This design was run with a modified .lib file in place of the original IHP SG13G2 PDK's. Gate delays, capacitances and power were changed (see the excerpt below), so these are not the results of the original IHP SG13G2. The PDK's .lef, .gds and wire RC files are unchanged.

--- src/rtl/vga_pkg.sv ---
// Shared types and sizing for the blink-RAM controller.
// Pure declarations: no latency, no flow control.
package vga_pkg;

    typedef enum logic [2:0] {
        IDLE     = 3'd0,
        RD_WAIT1 = 3'd1,
        RD_WAIT2 = 3'd2,
        ACK      = 3'd3,
        FILL     = 3'd4
    } state_t;

    localparam int BLINKRAM_DEPTH  = 300;
    localparam int BLINKRAM_ADDR_W = 9;

endpackage

--- src/rtl/blink_timer.sv ---
// Free-running blink divider: phase toggles every BLINK_DIV cycles, starts at 1.
// No handshake; runs every cycle.
module blink_timer #(
    parameter int BLINK_DIV = 25000000
) (
    input  logic clk,
    input  logic rst,
    output logic phase
);
    localparam int CW = (BLINK_DIV > 1) ? $clog2(BLINK_DIV) : 1;

    logic [CW-1:0] cnt_q;
    logic          wrap;

    assign wrap = (cnt_q == CW'(BLINK_DIV - 1));

    always_ff @(posedge clk or posedge rst) begin
        if (rst) begin
            cnt_q <= '0;
            phase <= 1'b1;
        end else if (wrap) begin
            cnt_q <= '0;
            phase <= ~phase;
        end else begin
            cnt_q <= cnt_q + 1'b1;
        end
    end
endmodule

--- src/rtl/blink_ram_ctrl.sv ---
// Arbitrates CPU byte access and whole-RAM fill onto the blink-RAM port; write ack 1 cycle, read ack 3 cycles after accept.
// CPU stalls (no ack) while a fill is pending or running; blink timer only built with BLINK_RAM_CTRL_TIMER_EN.
module blink_ram_ctrl
    import vga_pkg::*;
#(
    parameter int DEPTH     = BLINKRAM_DEPTH,
    parameter int ADDR_W    = BLINKRAM_ADDR_W,
    parameter int BLINK_DIV = 25000000
) (
    input  logic              sysclk_i,
    input  logic              rst_i,
    input  logic              cpu_req_i,
    input  logic              cpu_we_i,
    input  logic [ADDR_W-1:0] cpu_addr_i,
    input  logic [7:0]        cpu_wdata_i,
    output logic              cpu_ack_o,
    output logic [7:0]        cpu_rdata_o,
    input  logic              fill_start_i,
    input  logic [7:0]        fill_value_i,
    output logic              fill_busy_o,
    output logic              fill_done_o,
    output logic [ADDR_W-1:0] blinkram_addr_o,
    output logic [7:0]        blinkram_data_o,
    output logic              blinkram_wren_o,
    input  logic [7:0]        blinkram_data_i,
    output logic              blink_phase_o
);
    state_t            state_q, state_d;
    logic              pending_q;
    logic [7:0]        fill_val_q;
    logic [ADDR_W-1:0] fill_addr_q;
    logic              rd_oob_q;
    logic [7:0]        rdata_q;
    logic              done_q;

    logic fill_accept, fill_now, fill_last, cpu_oob, rd_accept;

    // A start arriving in IDLE goes straight to FILL so it wins over a same-cycle CPU request.
    assign fill_accept = fill_start_i && !pending_q && (state_q != FILL);
    assign fill_now    = pending_q || fill_accept;
    assign fill_last   = (fill_addr_q == ADDR_W'(DEPTH - 1));
    assign cpu_oob     = (int'(cpu_addr_i) >= DEPTH);
    assign rd_accept   = (state_q == IDLE) && !fill_now && cpu_req_i && !cpu_we_i;

    always_comb begin
        state_d         = state_q;
        blinkram_addr_o = '0;
        blinkram_data_o = '0;
        blinkram_wren_o = 1'b0;
        case (state_q)
            IDLE: begin
                if (fill_now) begin
                    state_d = FILL;
                end else if (cpu_req_i) begin
                    blinkram_addr_o = cpu_addr_i;
                    if (cpu_we_i) begin
                        blinkram_data_o = cpu_wdata_i;
                        blinkram_wren_o = !cpu_oob;
                        state_d         = ACK;
                    end else begin
                        state_d = RD_WAIT1;
                    end
                end
            end
            RD_WAIT1: state_d = RD_WAIT2;
            RD_WAIT2: state_d = ACK;
            ACK:      state_d = IDLE;
            FILL: begin
                blinkram_addr_o = fill_addr_q;
                blinkram_data_o = fill_val_q;
                blinkram_wren_o = 1'b1;
                if (fill_last) state_d = IDLE;
            end
            default:  state_d = IDLE;
        endcase
    end

    always_ff @(posedge sysclk_i or posedge rst_i) begin
        if (rst_i) begin
            state_q     <= IDLE;
            pending_q   <= 1'b0;
            fill_val_q  <= '0;
            fill_addr_q <= '0;
            rd_oob_q    <= 1'b0;
            rdata_q     <= '0;
            done_q      <= 1'b0;
        end else begin
            state_q <= state_d;
            if (fill_accept) fill_val_q <= fill_value_i;
            if ((state_q == IDLE) && fill_now) pending_q <= 1'b0;
            else if (fill_accept)              pending_q <= 1'b1;
            if (state_q == FILL) fill_addr_q <= fill_last ? '0 : fill_addr_q + 1'b1;
            done_q <= (state_q == FILL) && fill_last;
            if (rd_accept) rd_oob_q <= cpu_oob;
            // RAM returns data two cycles after the address, i.e. during RD_WAIT2.
            if (state_q == RD_WAIT2) rdata_q <= rd_oob_q ? 8'h00 : blinkram_data_i;
        end
    end

    assign cpu_ack_o   = (state_q == ACK);
    assign cpu_rdata_o = rdata_q;
    assign fill_busy_o = pending_q || (state_q == FILL);
    assign fill_done_o = done_q;

`ifdef BLINK_RAM_CTRL_TIMER_EN
    blink_timer #(
        .BLINK_DIV (BLINK_DIV)
    ) u_blink_timer (
        .clk   (sysclk_i),
        .rst   (rst_i),
        .phase (blink_phase_o)
    );
`else
    assign blink_phase_o = 1'b1;
`endif
endmodule

--- config.mk ---
export PLATFORM = ihp-sg13g2
export DESIGN_NAME = blink_ram_ctrl
export DESIGN_NICKNAME = d
export VERILOG_FILES = /design/src/rtl/vga_pkg.sv /design/src/rtl/blink_timer.sv /design/src/rtl/blink_ram_ctrl.sv
export SDC_FILE = /design/constraint.sdc
export NUM_CORES = 1
export LEC_CHECK = 0
export ABC_CLOCK_PERIOD_IN_PS = 1900
export CAP_MARGIN = 25
export CORE_MARGIN = 25
export CORE_UTILIZATION = 37
export CTS_CLUSTER_DIAMETER = 150
export DETAILED_ROUTE_END_ITERATION = 8
export DONT_BUFFER_PORTS = 1
export GPL_ROUTABILITY_DRIVEN = 0
export LIB_FILES = /design/modified/sg13g2_stdcell_typ_1p20V_25C.lib
export PLACE_DENSITY = 0.54
export SLEW_MARGIN = 30
export SYNTH_ARGS = -nofsm -noshare
export SYNTH_HDL_FRONTEND = slang
export SYNTH_SLANG_ARGS = --single-unit
--- constraint.sdc ---
create_clock -name sysclk_i -period 1.9 [get_ports sysclk_i]
set_input_delay 0.38 -clock sysclk_i [delete_from_list [all_inputs] [get_ports sysclk_i]]
set_output_delay 0.38 -clock sysclk_i [all_outputs]
set_load 0.1 [all_outputs]
--- ihp-sg13g2_excerpts/config.mk ---
# Excerpt of ihp-sg13g2/config.mk
# The design's config.mk overrides what is set with ?=.
export DONT_USE_CELLS += \
sg13g2_lgcp_1 \
sg13g2_sighold \
sg13g2_slgcp_1 \
sg13g2_dfrbp_2
export MIN_ROUTING_LAYER    ?= Metal2
export MAX_ROUTING_LAYER    ?= Metal5
--- ihp-sg13g2_excerpts/tech.lef ---
# Excerpt of ihp-sg13g2/lef/sg13g2_tech.lef
LAYER Metal1
  TYPE ROUTING ;
  DIRECTION HORIZONTAL ;
  PITCH 0.42 ;
  WIDTH 0.16 ;
END Metal1
LAYER Metal2
  TYPE ROUTING ;
  DIRECTION VERTICAL ;
  PITCH 0.48 ;
  WIDTH 0.20 ;
END Metal2
LAYER Metal3
  TYPE ROUTING ;
  DIRECTION HORIZONTAL ;
  PITCH 0.42 ;
  WIDTH 0.20 ;
END Metal3
LAYER Metal4
  TYPE ROUTING ;
  DIRECTION VERTICAL ;
  PITCH 0.48 ;
  WIDTH 0.20 ;
END Metal4
LAYER Metal5
  TYPE ROUTING ;
  DIRECTION HORIZONTAL ;
  PITCH 0.42 ;
  WIDTH 0.20 ;
END Metal5
# Excerpt of ihp-sg13g2/lef/sg13g2_stdcell.lef
SITE CoreSite
  CLASS CORE ;
  SIZE 0.48 BY 3.78 ;
END CoreSite
--- ihp-sg13g2_excerpts/setRC.tcl ---
# Excerpt of ihp-sg13g2/setRC.tcl
# kohm/um and pF/um, for estimates until the routed wires are extracted.
set_layer_rc -layer Metal2 -resistance 2.53519E-03 -capacitance 1.69121E-04
set_layer_rc -layer Metal3 -resistance 1.54329E-03 -capacitance 1.82832E-04
set_layer_rc -layer Metal4 -resistance 6.31424E-04 -capacitance 1.66454E-04
set_layer_rc -layer Metal5 -resistance 6.84051E-04 -capacitance 8.57431E-05
set_wire_rc -signal -resistance 2.07259E-03 -capacitance 1.73072E-04
set_wire_rc -clock -resistance 2.48603E-03 -capacitance 1.44812E-04
--- ihp-sg13g2_excerpts/modified/cells.lib ---
/* modified .lib: these are not the original PDK's values */
/* An excerpt, not the whole library; the values are the modified ones that the flow read. It holds,
   for a selection of cell families, the type with the most total area after synthesis (run 1). It
   also covers part of the worst setup path after layout (run 1). Delay tables are given for some
   arcs of that path, cut to the rows and columns near its slews and loads. The other tables are
   samples, cut to their first index points. Other cells, attributes and tables are omitted. */
/* /design/modified/sg13g2_stdcell_typ_1p20V_25C.lib (modified) */
library (sg13g2_stdcell_typ_1p20V_25C) {
  delay_model : table_lookup;
  capacitive_load_unit (1,pf);
  leakage_power_unit : "1pW";
  time_unit : "1ns";
  voltage_unit : "1V";
  input_threshold_pct_fall : 50;
  input_threshold_pct_rise : 50;
  nom_voltage : 1.2;
  output_threshold_pct_fall : 50;
  output_threshold_pct_rise : 50;
  slew_lower_threshold_pct_fall : 20;
  slew_lower_threshold_pct_rise : 20;
  slew_upper_threshold_pct_fall : 80;
  slew_upper_threshold_pct_rise : 80;
  power_lut_template (POWER_7x7ds1) {
    variable_1 : input_transition_time;
    variable_2 : total_output_net_capacitance;
  }
  lu_table_template (TIMING_DELAY_7x7ds1) {
    variable_1 : input_net_transition;
    variable_2 : total_output_net_capacitance;
  }
  power_lut_template (passive_POWER_7x1ds1) {
    variable_1 : input_transition_time;
  }
  cell (sg13g2_a22oi_1) {
    area : 10.8486;
    cell_leakage_power : 98.5941;
    pin (Y) {
      direction : "output";
      function : "!((A1*A2)+(B1*B2))";
      timing () {
        related_pin : "A1";
        timing_sense : negative_unate;
        timing_type : combinational;
        cell_rise (TIMING_DELAY_7x7ds1) {
          index_1 ("0.0186, 0.0966");
          index_2 ("0.001, 0.0234, 0.039");
          values ( \
            "0.0492085, 0.16885, 0.250924", \
            "0.0746455, 0.199159, 0.281572" \
          );
        }
      }
    }
    pin (A1) {
      direction : "input";
      capacitance : 0.00319672;
      rise_capacitance : 0.00317299;
      fall_capacitance : 0.00322045;
    }
    pin (A2) {
      direction : "input";
      capacitance : 0.00318856;
      rise_capacitance : 0.00324147;
      fall_capacitance : 0.00313566;
    }
    pin (B1) {
      direction : "input";
      capacitance : 0.00312901;
      rise_capacitance : 0.0032703;
      fall_capacitance : 0.00298772;
    }
    pin (B2) {
      direction : "input";
      capacitance : 0.00310585;
      rise_capacitance : 0.00317115;
      fall_capacitance : 0.00304056;
    }
  }
  cell (sg13g2_and2_1) {
    area : 9.072;
    cell_leakage_power : 77.0616;
    pin (X) {
      direction : "output";
      function : "(A*B)";
    }
    pin (A) {
      direction : "input";
      capacitance : 0.00241543;
      rise_capacitance : 0.00241715;
      fall_capacitance : 0.0024137;
    }
    pin (B) {
      direction : "input";
      capacitance : 0.00240931;
      rise_capacitance : 0.00246002;
      fall_capacitance : 0.0023586;
    }
  }
  cell (sg13g2_and4_1) {
    area : 14.5152;
    pin (X) {
      direction : "output";
      function : "(A*B*C*D)";
      timing () {
        related_pin : "A";
        timing_sense : positive_unate;
        timing_type : combinational;
        cell_rise (TIMING_DELAY_7x7ds1) {
          index_1 ("0.0186, 0.0966, 0.174");
          index_2 ("0.001, 0.0234, 0.039");
          values ( \
            "0.067132, 0.116023, 0.142909", \
            "0.0848774, 0.134174, 0.161011", \
            "0.0993707, 0.149208, 0.176224" \
          );
        }
      }
    }
    pin (A) {
      direction : "input";
      capacitance : 0.00225128;
      rise_capacitance : 0.00223858;
      fall_capacitance : 0.00226398;
    }
    pin (B) {
      direction : "input";
      capacitance : 0.002371;
      rise_capacitance : 0.00240375;
      fall_capacitance : 0.00233824;
    }
    pin (C) {
      direction : "input";
      capacitance : 0.00236663;
      rise_capacitance : 0.00240822;
      fall_capacitance : 0.00232504;
    }
    pin (D) {
      direction : "input";
      capacitance : 0.00237419;
      rise_capacitance : 0.00242475;
      fall_capacitance : 0.00232362;
    }
  }
  cell (sg13g2_buf_1) {
    area : 7.2576;
    cell_leakage_power : 88.2536;
    pin (X) {
      direction : "output";
      function : "A";
      timing () {
        related_pin : "A";
        timing_sense : positive_unate;
        timing_type : combinational;
        cell_fall (TIMING_DELAY_7x7ds1) {
          index_1 ("0.0186, 0.0966");
          index_2 ("0.0234, 0.039, 0.0648");
          values ( \
            "0.0852339, 0.112791, 0.158133", \
            "0.112287, 0.139897, 0.185275" \
          );
        }
      }
    }
    pin (A) {
      direction : "input";
      capacitance : 0.00278397;
      rise_capacitance : 0.00282006;
      fall_capacitance : 0.00274788;
    }
  }
  cell (sg13g2_dfrbpq_1) {
    area : 48.9888;
    cell_leakage_power : 459.464;
    pin (Q) {
      direction : "output";
      function : "IQ";
      timing () {
        related_pin : "CLK";
        timing_sense : non_unate;
        timing_type : rising_edge;
        cell_fall (TIMING_DELAY_7x7ds1) {
          index_1 ("0.0186, 0.0966");
          index_2 ("0.0234, 0.039");
          values ( \
            "0.200753, 0.233982", \
            "0.236979, 0.270339" \
          );
        }
      }
    }
    pin (CLK) {
      direction : "input";
      capacitance : 0.00304665;
      rise_capacitance : 0.00326629;
      fall_capacitance : 0.0027904;
      internal_power () {
        rise_power (passive_POWER_7x1ds1) {
          index_1 ("0.0186, 0.0966, 0.174");
          values ( \
            "0.0058548, 0.00565007, 0.00566406" \
          );
        }
      }
    }
    pin (D) {
      direction : "input";
      capacitance : 0.00156158;
      rise_capacitance : 0.00155048;
      fall_capacitance : 0.00157269;
    }
    pin (RESET_B) {
      direction : "input";
      capacitance : 0.00559533;
      rise_capacitance : 0.00560625;
      fall_capacitance : 0.00558622;
    }
    ff (IQ,IQN) {
      clear : "RESET_B'";
      clocked_on : "CLK";
      next_state : "D";
    }
  }
  cell (sg13g2_inv_1) {
    area : 5.4432;
    cell_leakage_power : 54.8128;
    pin (Y) {
      direction : "output";
      function : "!(A)";
      timing () {
        related_pin : "A";
        timing_sense : negative_unate;
        timing_type : combinational;
        cell_rise (TIMING_DELAY_7x7ds1) {
          index_1 ("0.0966, 0.174, 0.3294");
          index_2 ("0.0234, 0.039");
          values ( \
            "0.123558, 0.167172", \
            "0.156199, 0.2049", \
            "0.206694, 0.268122" \
          );
        }
      }
      internal_power () {
        related_pin : "A";
        rise_power (POWER_7x7ds1) {
          index_1 ("0.0186, 0.0966");
          index_2 ("0.001, 0.0234, 0.039");
          values ( \
            "0.000804736, 0.00103484, 0.00103168", \
            "0.000804498, 0.000906751, 0.00094738" \
          );
        }
      }
    }
    pin (A) {
      direction : "input";
      capacitance : 0.00378503;
      rise_capacitance : 0.00385334;
      fall_capacitance : 0.00371674;
    }
  }
  cell (sg13g2_mux2_1) {
    area : 18.144;
    cell_leakage_power : 142.877;
    pin (X) {
      direction : "output";
      function : "(!S*A0)+(S*A1)";
      timing () {
        related_pin : "A0";
        timing_sense : positive_unate;
        timing_type : combinational;
        cell_rise (TIMING_DELAY_7x7ds1) {
          index_1 ("0.0186, 0.0966");
          index_2 ("0.001, 0.0234, 0.039");
          values ( \
            "0.0427694, 0.0810001, 0.105031", \
            "0.0619949, 0.100406, 0.124489" \
          );
        }
      }
      internal_power () {
        related_pin : "S";
        rise_power (POWER_7x7ds1) {
          index_1 ("0.0186, 0.0966");
          index_2 ("0.001, 0.0234, 0.039");
          values ( \
            "0.0056276, 0.00586357, 0.00588062", \
            "0.00557097, 0.00579497, 0.00583118" \
          );
        }
      }
    }
    pin (A0) {
      direction : "input";
      capacitance : 0.00275274;
      rise_capacitance : 0.00279478;
      fall_capacitance : 0.0027107;
    }
    pin (A1) {
      direction : "input";
      capacitance : 0.00285576;
      rise_capacitance : 0.00289763;
      fall_capacitance : 0.0028139;
    }
    pin (S) {
      direction : "input";
      capacitance : 0.00499981;
      rise_capacitance : 0.00504562;
      fall_capacitance : 0.00495399;
    }
  }
  cell (sg13g2_nand2_1) {
    area : 7.2576;
    cell_leakage_power : 43.0602;
    pin (Y) {
      direction : "output";
      function : "!(A*B)";
      timing () {
        related_pin : "B";
        timing_sense : negative_unate;
        timing_type : combinational;
        cell_fall (TIMING_DELAY_7x7ds1) {
          index_1 ("0.0186, 0.0966");
          index_2 ("0.001, 0.0234");
          values ( \
            "0.0354115, 0.129457", \
            "0.0602913, 0.166711" \
          );
        }
      }
    }
    pin (A) {
      direction : "input";
      capacitance : 0.0026262;
      rise_capacitance : 0.00266415;
      fall_capacitance : 0.00258824;
    }
    pin (B) {
      direction : "input";
      capacitance : 0.00271009;
      rise_capacitance : 0.00281739;
      fall_capacitance : 0.00260278;
    }
  }
  cell (sg13g2_nor2b_1) {
    area : 9.072;
    cell_leakage_power : 105.509;
    pin (Y) {
      direction : "output";
      function : "!(A+!B_N)";
      timing () {
        related_pin : "A";
        timing_sense : negative_unate;
        timing_type : combinational;
        cell_rise (TIMING_DELAY_7x7ds1) {
          index_1 ("0.0186, 0.0966, 0.174");
          index_2 ("0.001, 0.0234");
          values ( \
            "0.0229593, 0.109257", \
            "0.0378652, 0.132184", \
            "0.0459006, 0.153921" \
          );
        }
      }
    }
    pin (A) {
      direction : "input";
      capacitance : 0.00342047;
      rise_capacitance : 0.00350693;
      fall_capacitance : 0.00333401;
    }
    pin (B_N) {
      direction : "input";
      capacitance : 0.00265114;
      rise_capacitance : 0.00268647;
      fall_capacitance : 0.00261582;
    }
  }
  cell (sg13g2_o21ai_1) {
    area : 9.072;
    cell_leakage_power : 110.177;
    pin (Y) {
      direction : "output";
      function : "!((A1+A2)*B1)";
      timing () {
        related_pin : "A2";
        timing_sense : negative_unate;
        timing_type : combinational;
        cell_rise (TIMING_DELAY_7x7ds1) {
          index_1 ("0.0966, 0.174");
          index_2 ("0.001, 0.0234");
          values ( \
            "0.0501015, 0.143635", \
            "0.0618689, 0.163473" \
          );
        }
      }
    }
    pin (A1) {
      direction : "input";
      capacitance : 0.00445045;
      rise_capacitance : 0.00457272;
      fall_capacitance : 0.00432817;
    }
    pin (A2) {
      direction : "input";
      capacitance : 0.00440959;
      rise_capacitance : 0.00465635;
      fall_capacitance : 0.00416283;
    }
    pin (B1) {
      direction : "input";
      capacitance : 0.00423671;
      rise_capacitance : 0.0043555;
      fall_capacitance : 0.00411792;
    }
  }
  cell (sg13g2_or2_1) {
    area : 9.072;
    cell_leakage_power : 51.7028;
    pin (X) {
      direction : "output";
      function : "(A+B)";
      timing () {
        related_pin : "A";
        timing_sense : positive_unate;
        timing_type : combinational;
        cell_rise (TIMING_DELAY_7x7ds1) {
          index_1 ("0.0186, 0.0966, 0.174");
          index_2 ("0.001, 0.0234");
          values ( \
            "0.0501664, 0.108883", \
            "0.0832421, 0.142425", \
            "0.104572, 0.164529" \
          );
        }
      }
    }
    pin (A) {
      direction : "input";
      capacitance : 0.00224656;
      rise_capacitance : 0.00223796;
      fall_capacitance : 0.00225515;
    }
    pin (B) {
      direction : "input";
      capacitance : 0.00209038;
      rise_capacitance : 0.00213755;
      fall_capacitance : 0.0020432;
    }
  }
  cell (sg13g2_tiehi) {
    area : 7.2576;
    cell_leakage_power : 41.2269;
    pin (L_HI) {
      direction : "output";
      function : "1";
    }
  }
  cell (sg13g2_xnor2_1) {
    area : 14.5152;
    cell_leakage_power : 114.913;
    pin (Y) {
      direction : "output";
      function : "!(A^B)";
      timing () {
        related_pin : "A";
        timing_sense : non_unate;
        timing_type : combinational;
        cell_rise (TIMING_DELAY_7x7ds1) {
          index_1 ("0.0186, 0.0966, 0.174");
          index_2 ("0.001, 0.0234");
          values ( \
            "0.0565719, 0.193872", \
            "0.0852153, 0.227326", \
            "0.103009, 0.256222" \
          );
        }
      }
    }
    pin (A) {
      direction : "input";
      capacitance : 0.00601532;
      rise_capacitance : 0.00605083;
      fall_capacitance : 0.0059798;
    }
    pin (B) {
      direction : "input";
      capacitance : 0.00544449;
      rise_capacitance : 0.00546728;
      fall_capacitance : 0.0054217;
    }
  }
}
The following results are with the modified .lib, not the original.
Use of the excerpt's cells after synthesis (run 1)

Instances and area:

| library cell                  | number | total area (um^2) |
|---|---|---|
| dfrbpq_1                      | 31     | 1518.7 |
| mux2_1                        | 17     | 308.4 |
| inv_1                         | 22     | 119.8 |
| xnor2_1                       | 7      | 101.6 |
| o21ai_1                       | 11     | 99.8 |
| a22oi_1                       | 9      | 97.6 |
| nor2b_1                       | 10     | 90.7 |
| nand2_1                       | 12     | 87.1 |
| buf_1                         | 4      | 29.0 |
| and2_1                        | 3      | 27.2 |
| or2_1                         | 2      | 18.1 |
| and4_1                        | 1      | 14.5 |
| tiehi                         | 1      | 7.3 |
| types not in the excerpt (15) | 34     | 352.0 |
| all cells                     | 164    | 2871.9 |

Cell delays on the worst setup path of the routed design (run 1)

Loads are pin plus wire capacitance. Wire resistance can move a delay away from a plain table lookup.

Path type: flip-flop to output port
Clock arrival at the launching flip-flop: 0.1728 ns

Arcs:

| library cell | pins   | edges      | wire delay to the input (ns) | input transition (ns) | load (pF) | cell delay (ns) |
|---|---|---|---|---|---|---|
| dfrbpq_1     | CLK->Q | rise->fall | 0.0000                       | 0.0289                | 0.0330    | 0.2258 |
| inv_1        | A->Y   | fall->rise | 0.0003                       | 0.1023                | 0.0383    | 0.1677 |
| and4_1       | A->X   | rise->rise | 0.0002                       | 0.1593                | 0.0184    | 0.1350 |
| nand2_1      | B->Y   | rise->fall | 0.0002                       | 0.0583                | 0.0082    | 0.0800 |
| buf_1        | A->X   | fall->fall | 0.0001                       | 0.0600                | 0.0546    | 0.1533 |
| o21ai_1      | A2->Y  | fall->rise | 0.0022                       | 0.1369                | 0.0052    | 0.0746 |
| buf_2        | A->X   | rise->rise | 0.0000                       | 0.0578                | 0.1051    | 0.1782 |

Arrival: 1.1921 ns
Data required time: 1.5200 ns
Path slack: 0.3279 ns

The following results are with the modified .lib, not the original.
==> flow_summary.toml, run 1 <==
[outcome]
status = "complete, no violations"

[setup_path]
startpoint = "state_q[2]"
crit_required_ps = 1520
worstReg2RegStart = "state_q[0]"
worst-setup-path-type = "reg2out"
rrSetupSlack_ps = 730
crit_path_end_kind = "output port"
crit_path_start_kind = "flop"
r2r_cells = 4
cp-endpoint = "blinkram_data_o[7]"
worstPathArrival_ps = 1190
crit_path_max_fanout = 8
reg2reg_to = "fill_val_q[6]"

[pwr]
switching_share_pct = 21.9
internal_power_mw = 0.629
clkPwrFrac_pct = 40.1
p_seq_share_pct = 57.1
p_comb_share_pct = 2.8
p_leak_nw = 191
power_density_nw_per_um2 = 251
switching_power_mw = 0.176
ir_drop_v = 0.00173

[clock_network]
cts_tree = "built"
cts_resized = 0
cts_buffers = 9
cts_setup_buffers = 0
cts_buffer_depth = 2
cts.htree.levels = 3
clk_pin_slew_ps = 30
ctsHoldBuffers = 0
clock_latency_ps = 170
cts-root-buf = "buf_4"
cts.sink_count = 31

[finish]
multi_input_area_um2 = 1180
fill_cells = 462
regArea_um2 = 1520
drive_above_1_share_pct = 15.7
antenna_cells = 0
final_core_util_pct = 44.2
finalInstanceArea_um2 = 3210
layout-area-overhead-vs-synth_pct = 11.7
fin_nets = 236

[sta]
max_slew_margin_pct = 78.1
period_needed_ps = 1570
slew_viol_final = 0
period_share_pct = 82.7
tightestPinTransition_ps = 549
rsz0062_at_grt = "no"
fanout_violations = 0
hold_viol = 0
timing.fmax_mhz = 636
setup_viol = 0
fin_skew_ps = 3.33
finalSetupTns_ps = 0

[drt]
vias = 1206
first_iter_violations = 65
drc_errors = 0
wire_per_inst_um = 33.3
route.metal3.wl_um = 2760
metal2_length_um = 3690
wl_um = 6560
viasPerCell = 6.12
drtPass1Iterations = 4
drtAntennaViolNets = 0
dr_wl_metal4_um = 103

[synthesis]
syn_nets = 202
yosysMostFrequentCell = "dfrbpq_1"
synth_top_area_share_pct = 52.9
synth_top_area_cell = "dfrbpq_1"
ys.flop_type = "dfrbpq_1"
ys_types = 28
yosysSeqAreaShare_pct = 52.9
yosys-top-cells-count = "dfrbpq_1 (31), inv_1 (22), mux2_1 (17)"
yosys-top-cells-area = "dfrbpq_1 (53%), mux2_1 (11%), inv_1 (4.2%), xnor2_1 (3.5%), o21ai_1 (3.5%)"
syn_avg_cell_area_um2 = 17.5
yosysWarnings = 1
netlist_area_um2 = 2870
ys_seq_elements = 31
synth_cells = 164

[global_route]
globalRoutemetal2Util_pct = 12.5
grt_pass1_vias = 1260
grt-busiest-layer = "Metal2"
grt_max_degree = 9
antenna_found_initial = 0
track_usage_pct = 4.77
grt_use_metal4_pct = 0
grtUsagemetal3_pct = 7.19
grt_pass1_wl_um = 9730
grt_overflow = 0

[placed_design]
dp_hpwl_um = 5450
numPortBuffers = 0
dpl-instance-area_um2 = 3070

[die]
row_count = 22
io_pins = 68
die_area_um2 = 19100
dieWidth_um = 138
initial_core_util_pct = 39.5
core_um2 = 7260
nWellTaps = 0
dieHeight_um = 138

[worst_hold_path]
min_from = "fill_val_q[7]"
hp-class = "reg2reg"

[flow_run]
max-cap-violations = 0
through the flow:
step	hold slack [ps]	worst slack (ps)	total power [mW]	instances
2_1_floorplan	241	357	0.482	164
3_3_place_gp	249	449	0.486	187
3_5_place_dp	250	419	0.487	187
4_1_cts	258	308	0.818	197
5_1_grt	270	211	0.846	197
6_report	257	328	0.806	197
critical path, cell delays in order, from the launching register on:
cell and delay, ps:
dfrbpq_1 230, inv_1 170, and4_1 130, nand2_1 80, buf_1 150, o21ai_1 70
buf_2 180
flip-flops by register name, summed over array words and instances (netlist names):
register     cells
fill_done_o      1
fill_val_q       8
rd_oob_q         1
fill_addr_q      9
cpu_rdata_o      8
pending_q        1
state_q          3
layer usage:
| metal | part of all wire, % | up-vias |
|---|---|---|
| Metal4 | 1.6 | 0 |
| Metal1 | - | 640 |
| Metal2 | 56 | 556 |
| Metal3 | 42 | 10 |
| Metal5 | 0 | - |
worst min path at each step:
stage | end | slack, ps | cells past startpoint
6_report | fill_val_q[7] | 260 | 1
3_3_place_gp | fill_val_q[7] | 250 | 1
5_1_grt | fill_val_q[5] | 270 | 1
4_1_cts | fill_val_q[7] | 260 | 1
2_1_floorplan | fill_val_q[0] | 240 | 1
3_5_place_dp | fill_val_q[7] | 250 | 1
kinds of logic (layout without fill, tap and decap cells):
kind of cell / count (synthesis) / after routing / synth area share, %
flops: 31 / 31 / 52.9
buf+inv: 28 / 61 / 5.81
xor+xnor: 8 / 8 / 4.04
other cells: 1 / 1 / 0.253
mux: 17 / 17 / 10.7
compound gates: 25 / 25 / 8.90
simple gates: 54 / 54 / 17.4
power by group through the flow:
stage               combinational, mW  clock, mW  sequential [mW]
finish                         0.0228      0.323            0.460
global route                   0.0256      0.360            0.460
CTS                            0.0233      0.334            0.460
detailed placement             0.0232          0            0.464
global placement               0.0223          0            0.464
floorplan                      0.0179          0            0.464
layout by cell type (no fill, tap or decap), types with 2 or more instances in the layout:
cell / synthesis / routed
nor4_1: 3 / 3
o21ai_1: 11 / 11
nor2_1: 6 / 6
xnor2_1: 7 / 7
or2_1: 2 / 2
mux2_1: 17 / 17
a22oi_1: 9 / 9
and2_1: 3 / 3
nand2b_1: 4 / 4
dfrbpq_1: 31 / 31
buf_4: 0 / 9
nor2b_1: 10 / 10
nand3_1: 3 / 3
a21oi_1: 2 / 2
buf_2: 2 / 19
a21o_1: 2 / 2
nand4_1: 4 / 4
nor3_2: 2 / 2
nand2_1: 12 / 12
inv_1: 22 / 22
buf_1: 4 / 11
area by class of cell:
type / count / area share (%)
timing repair buffer: 29 / 7.58
inverter: 22 / 3.73
clock buffer: 10 / 4.36
multi-input combinational: 104 / 36.8
sequential: 31 / 47.3
tie: 1 / 0.226
Power figures use the tool's default switching activity.
==> run 2, diff against run 1 <==
--- a/config.mk
+++ b/config.mk
@@ -5,7 +5,7 @@
 export SDC_FILE = /design/constraint.sdc
 export NUM_CORES = 1
 export LEC_CHECK = 0
-export ABC_CLOCK_PERIOD_IN_PS = 1900
+export ABC_CLOCK_PERIOD_IN_PS = 1600
 export CAP_MARGIN = 25
 export CORE_MARGIN = 25
 export CORE_UTILIZATION = 37
==> constraint.sdc (replaced) <==
create_clock -name sysclk_i -period 1.6 [get_ports sysclk_i]
set_input_delay 0.32 -clock sysclk_i [delete_from_list [all_inputs] [get_ports sysclk_i]]
set_output_delay 0.32 -clock sysclk_i [all_outputs]
set_load 0.1 [all_outputs]
The following results are with the modified .lib, not the original.
==> run 2 against run 1 <==
  * Sequential power rose by 19%
  * Clock skew is 0.69 ps lower
  * Non-clock buffer count grew 1
==> flow_summary.toml, run 2 (synthesis gave the netlist of run 1 again) <==
[outcome]
status = "complete, no violations"

[die]
core_um2 = 7260
dieHeight_um = 138
nWellTaps = 0
die_area_um2 = 19100
dieWidth_um = 138
initial_core_util_pct = 39.5
row_count = 22
io_pins = 68

[finish]
finalInstanceArea_um2 = 3360
fin_nets = 237
regMostFlops = "fill_addr_q"
final_cell_mix = "dfrbpq_1 (31), inv_1 (22), mux2_1 (17), buf_4 (14), buf_1 (12)"
antenna_cells = 0
largest_reg_flops = 9
layout-area-overhead-vs-synth_pct = 17.1
layout_commonest_cell = "dfrbpq_1"
drive_above_1_share_pct = 16.2

[drt]
viasPerCell = 6.05
metal2_length_um = 3700
drtAntennaViolNets = 0
wire_per_inst_um = 33.1
vias = 1198
first_iter_violations = 113
drc_errors = 0
route.metal3.wl_um = 2810
dr_wl_metal4_um = 36
drtPass1Iterations = 4
wl_um = 6550

[sta]
tightestPinTransition_ps = 489
finalSetupTns_ps = 0
slew_viol_final = 0
hold_viol = 0
setup_slack_ps = 142
period_share_pct = 91.1
max_slew_margin_pct = 80.5
setup_viol = 0
holdWs_ps = 234
fanout_violations = 0
rsz0062_at_grt = "no"
fin_skew_ps = 2.64
timing.fmax_mhz = 686
period_needed_ps = 1460

[global_route]
grt_max_degree = 9
track_usage_pct = 4.83
antenna_found_initial = 0
grt_overflow = 0
grt_pass1_vias = 1286
grt_pass1_wl_um = 9800

[clock_network]
cts_buffers = 9
cts-root-buf = "buf_4"
cts_buffer_depth = 2
cts_setup_buffers = 0
cts.sink_count = 31
cts_tree = "built"
cts.htree.levels = 3
clock_latency_ps = 170
clk_pin_slew_ps = 30

[worst_hold_path]
hp-class = "in2reg"
hold_path_depth = 1
min_from = "fill_value_i[3]"
hold_end = "fill_val_q[3]"

[placed_design]
numPortBuffers = 0
place_ws_ps = 188
dpl-instance-area_um2 = 3220
dp_hpwl_um = 5520

[setup_path]
worstPathArrival_ps = 1140
worst-setup-path-type = "reg2out"
reg2reg_to = "fill_val_q[7]"
rrSetupSlack_ps = 500
r2r_cells = 4
crit_path_max_fanout = 8
worstReg2RegStart = "state_q[0]"
timing.critical_path.buf_inv = 5
critical_path.top_delay_family = "buffers and inverters"
crit_chain = "inv_1, buf_1, nor2_2, buf_1, a22oi_1, inv_1, buf_2"
crit_required_ps = 1280
cp_slowest_cell = "dfrbpq_1"
slowest_delay_ps = 250
crit_path_end_kind = "output port"
crit_path_start_kind = "flop"

[pwr]
p_leak_nw = 190
power_density_nw_per_um2 = 283
ir_drop_v = 0.00275

[flow_run]
max-cap-violations = 0
==> run 2: cell count changes in the layout (fill, tap and decap cells not counted) <==
cell	change
buf_2	-13
buf_1	+1
buf_8	+8
nand2_1	-1
buf_4	+5
nand2_2	+1
==> run 2: worst max-delay path by stage <==
stage / endpoint / startpoint / cells after the start
6_report: blinkram_addr_o[1] / state_q[2] / 7
4_1_cts: blinkram_data_o[0] / state_q[0] / 6
3_5_place_dp: blinkram_data_o[0] / fill_start_i / 6
5_1_grt: blinkram_addr_o[1] / state_q[2] / 7
3_3_place_gp: blinkram_data_o[2] / fill_start_i / 6
2_1_floorplan: blinkram_data_o[0] / fill_start_i / 5
==> run 2: repair_timing <==
| item | CTS | global route |
|---|---|---|
| resized for setup | 0 | 1 |
| endpoints found under the setup margin | 0 | 4 |
| hold buffers | 0 | 0 |
| hold endpoints to repair | 0 | 0 |
==> run 2: per-layer routing <==
layer,part of all wire [%],track usage [%],vias to the layer above
Metal3,43,7.54,8
Metal2,57,12.3,548
Metal4,0.55,0,0
Metal5,0,0,-
Metal1,-,-,642
==> run 2: through the flow <==
| stage | cells | util, % | power, mW |
|---|---|---|---|
| 2_1_floorplan | 164 | - | 0.572 |
| 3_3_place_gp | 188 | 44.3 | 0.578 |
| 3_5_place_dp | 188 | 44.3 | 0.578 |
| 4_1_cts | 198 | 46.2 | 0.969 |
| 5_1_grt | 198 | 46.3 | 1.00 |
| 6_report | 198 | 46.3 | 0.953 |
==> run 2: final cells by class <==
type                       count  area, µm²
fill                         435       3900
clock buffer                  10        140
multi-input combinational    104       1180
inverter                      22        120
timing repair buffer          30        394
sequential                    31       1520
tie                            1       7.26
==> run 2: where the power goes <==
| group | internal [mW] | total, mW | switching (mW) |
|---|---|---|---|
| sequential | 0.546 | 0.546 | 0 |
| clock | 0.196 | 0.379 | 0.183 |
| combinational | 0.00525 | 0.0272 | 0.0219 |
==> run 3, diff against run 2 <==
--- a/config.mk
+++ b/config.mk
@@ -14,7 +14,6 @@
 export DONT_BUFFER_PORTS = 1
 export GPL_ROUTABILITY_DRIVEN = 0
 export LIB_FILES = /design/modified/sg13g2_stdcell_typ_1p20V_25C.lib
-export PLACE_DENSITY = 0.54
 export SLEW_MARGIN = 30
 export SYNTH_ARGS = -nofsm -noshare
 export SYNTH_HDL_FRONTEND = slang
The following results are with the modified .lib, not the original.
==> run 3 against run 2 <==
  * Highest routed layer unchanged
  * Global-route usage about the same
  * Largest power group unchanged
  * Critical path depth down 1
  * Final area down 3.2%
  * Fmax down 0.72%
  * Combinational power about the same
  * Via count up 0.33%
  * Flip-flop and latch count unchanged
==> flow_summary.toml, run 3 (synthesis gave the netlist of run 1 again) <==
[setup_path]
reg2reg_to = "fill_val_q[0]"
worst-setup-path-type = "reg2out"
crit_path_max_fanout = 8
crit_required_ps = 1280
crit_path_end_kind = "output port"
rrSetupSlack_ps = 540
worstReg2RegStart = "state_q[0]"
r2r_cells = 4
worstPathArrival_ps = 1150
crit_path_start_kind = "flop"

[drt]
vias = 1202
first_iter_violations = 62
route.metal3.wl_um = 2930
viasPerCell = 6.10
wire_per_inst_um = 33.3
metal2_length_um = 3520
drc_errors = 0
wl_um = 6560
drtPass1Iterations = 4
drtAntennaViolNets = 0
dr_wl_metal4_um = 102

[die]
initial_core_util_pct = 39.5
dieWidth_um = 138
dieHeight_um = 138
nWellTaps = 0
row_count = 22
core_um2 = 7260
die_area_um2 = 19100
io_pins = 68

[finish]
regMostFlops = "fill_addr_q"
layout_commonest_cell = "dfrbpq_1"
largest_reg_flops = 9
final_cell_mix = "dfrbpq_1 (31), inv_1 (21), mux2_1 (17), buf_4 (17), nand2_1 (12)"
layout-area-overhead-vs-synth_pct = 13.3
regArea_um2 = 1520
fin_nets = 236
fill_cells = 446
multi_input_area_um2 = 1180
final_core_util_pct = 44.8
antenna_cells = 0
finalInstanceArea_um2 = 3250
drive_above_1_share_pct = 16.2

[placed_design]
dpl-instance-area_um2 = 3110
dp_hpwl_um = 5540
place_ws_ps = 240
numPortBuffers = 0

[clock_network]
clock_latency_ps = 170
ctsHoldBuffers = 0
cts_setup_buffers = 0
cts.htree.levels = 3
cts.sink_count = 31
cts_resized = 0
cts_buffer_depth = 2
cts_tree = "built"
cts_buffers = 9
clk_pin_slew_ps = 30
cts-root-buf = "buf_4"

[sta]
fin_skew_ps = 1.23
period_needed_ps = 1470
max_slew_margin_pct = 82.6
rsz0062_at_grt = "no"
setup_slack_ps = 131
tightestPinTransition_ps = 438
period_share_pct = 91.8
setup_viol = 0
slew_viol_final = 0
fanout_violations = 0
finalSetupTns_ps = 0
timing.fmax_mhz = 681
hold_viol = 0

[worst_hold_path]
hold_path_depth = 1
hp-class = "in2reg"
hold_end = "fill_val_q[3]"
min_from = "fill_value_i[3]"

[global_route]
grt_overflow = 0
track_usage_pct = 4.84
antenna_found_initial = 0
grt_max_degree = 9
grt_pass1_wl_um = 9820
grt_pass1_vias = 1311

[flow_run]
max-cap-violations = 0

[pwr]
power_mw = 0.954
ir_drop_v = 0.00321
p_leak_nw = 192
power_density_nw_per_um2 = 293

[outcome]
status = "complete, no violations"
==> run 3: worst max path at each step <==
| stage | slack [ps] | cells past startpoint | start | to |
|---|---|---|---|---|
| CTS | 70 | 6 | state_q[2] | blinkram_wren_o |
| global route | 20 | 6 | state_q[0] | blinkram_data_o[3] |
| detailed placement | 240 | 6 | fill_start_i | blinkram_wren_o |
| global placement | 270 | 6 | fill_start_i | blinkram_wren_o |
| finish | 130 | 6 | state_q[0] | blinkram_wren_o |
| floorplan | 180 | 5 | fill_start_i | blinkram_data_o[0] |
==> run 3: report_power, final <==
part	total [mW]	internal, mW	switching [mW]
clock network	0.380	0.196	0.184
logic	0.0273	0.00524	0.0221
registers	0.547	0.547	0
==> run 3: stage by stage <==
step	std cells	hold slack, ps
floorplan	164	241
global placement	187	248
detailed placement	187	250
CTS	197	222
global route	197	211
finish	197	230
==> run 3: area by class of cell <==
type	instances	area share (%)
sequential	31	46.7
multi-input combinational	104	36.3
inverter	22	3.74
timing repair buffer	29	8.81
tie	1	0.223
clock buffer	10	4.29
==> run 3: critical path, cell delays in order (launching register included) <==
cell      delay [ps]
dfrbpq_1         210
nor2_1           140
and4_1           150
nand2_1          110
buf_1            140
o21ai_1           80
buf_4            140
==> run 3: routing by layer <==
layer | global-route usage, % | share of wire (%)
Metal2 | 11.8 | 54
Metal3 | 7.92 | 45
Metal4 | 0 | 1.6
Metal5 | 0 | 0
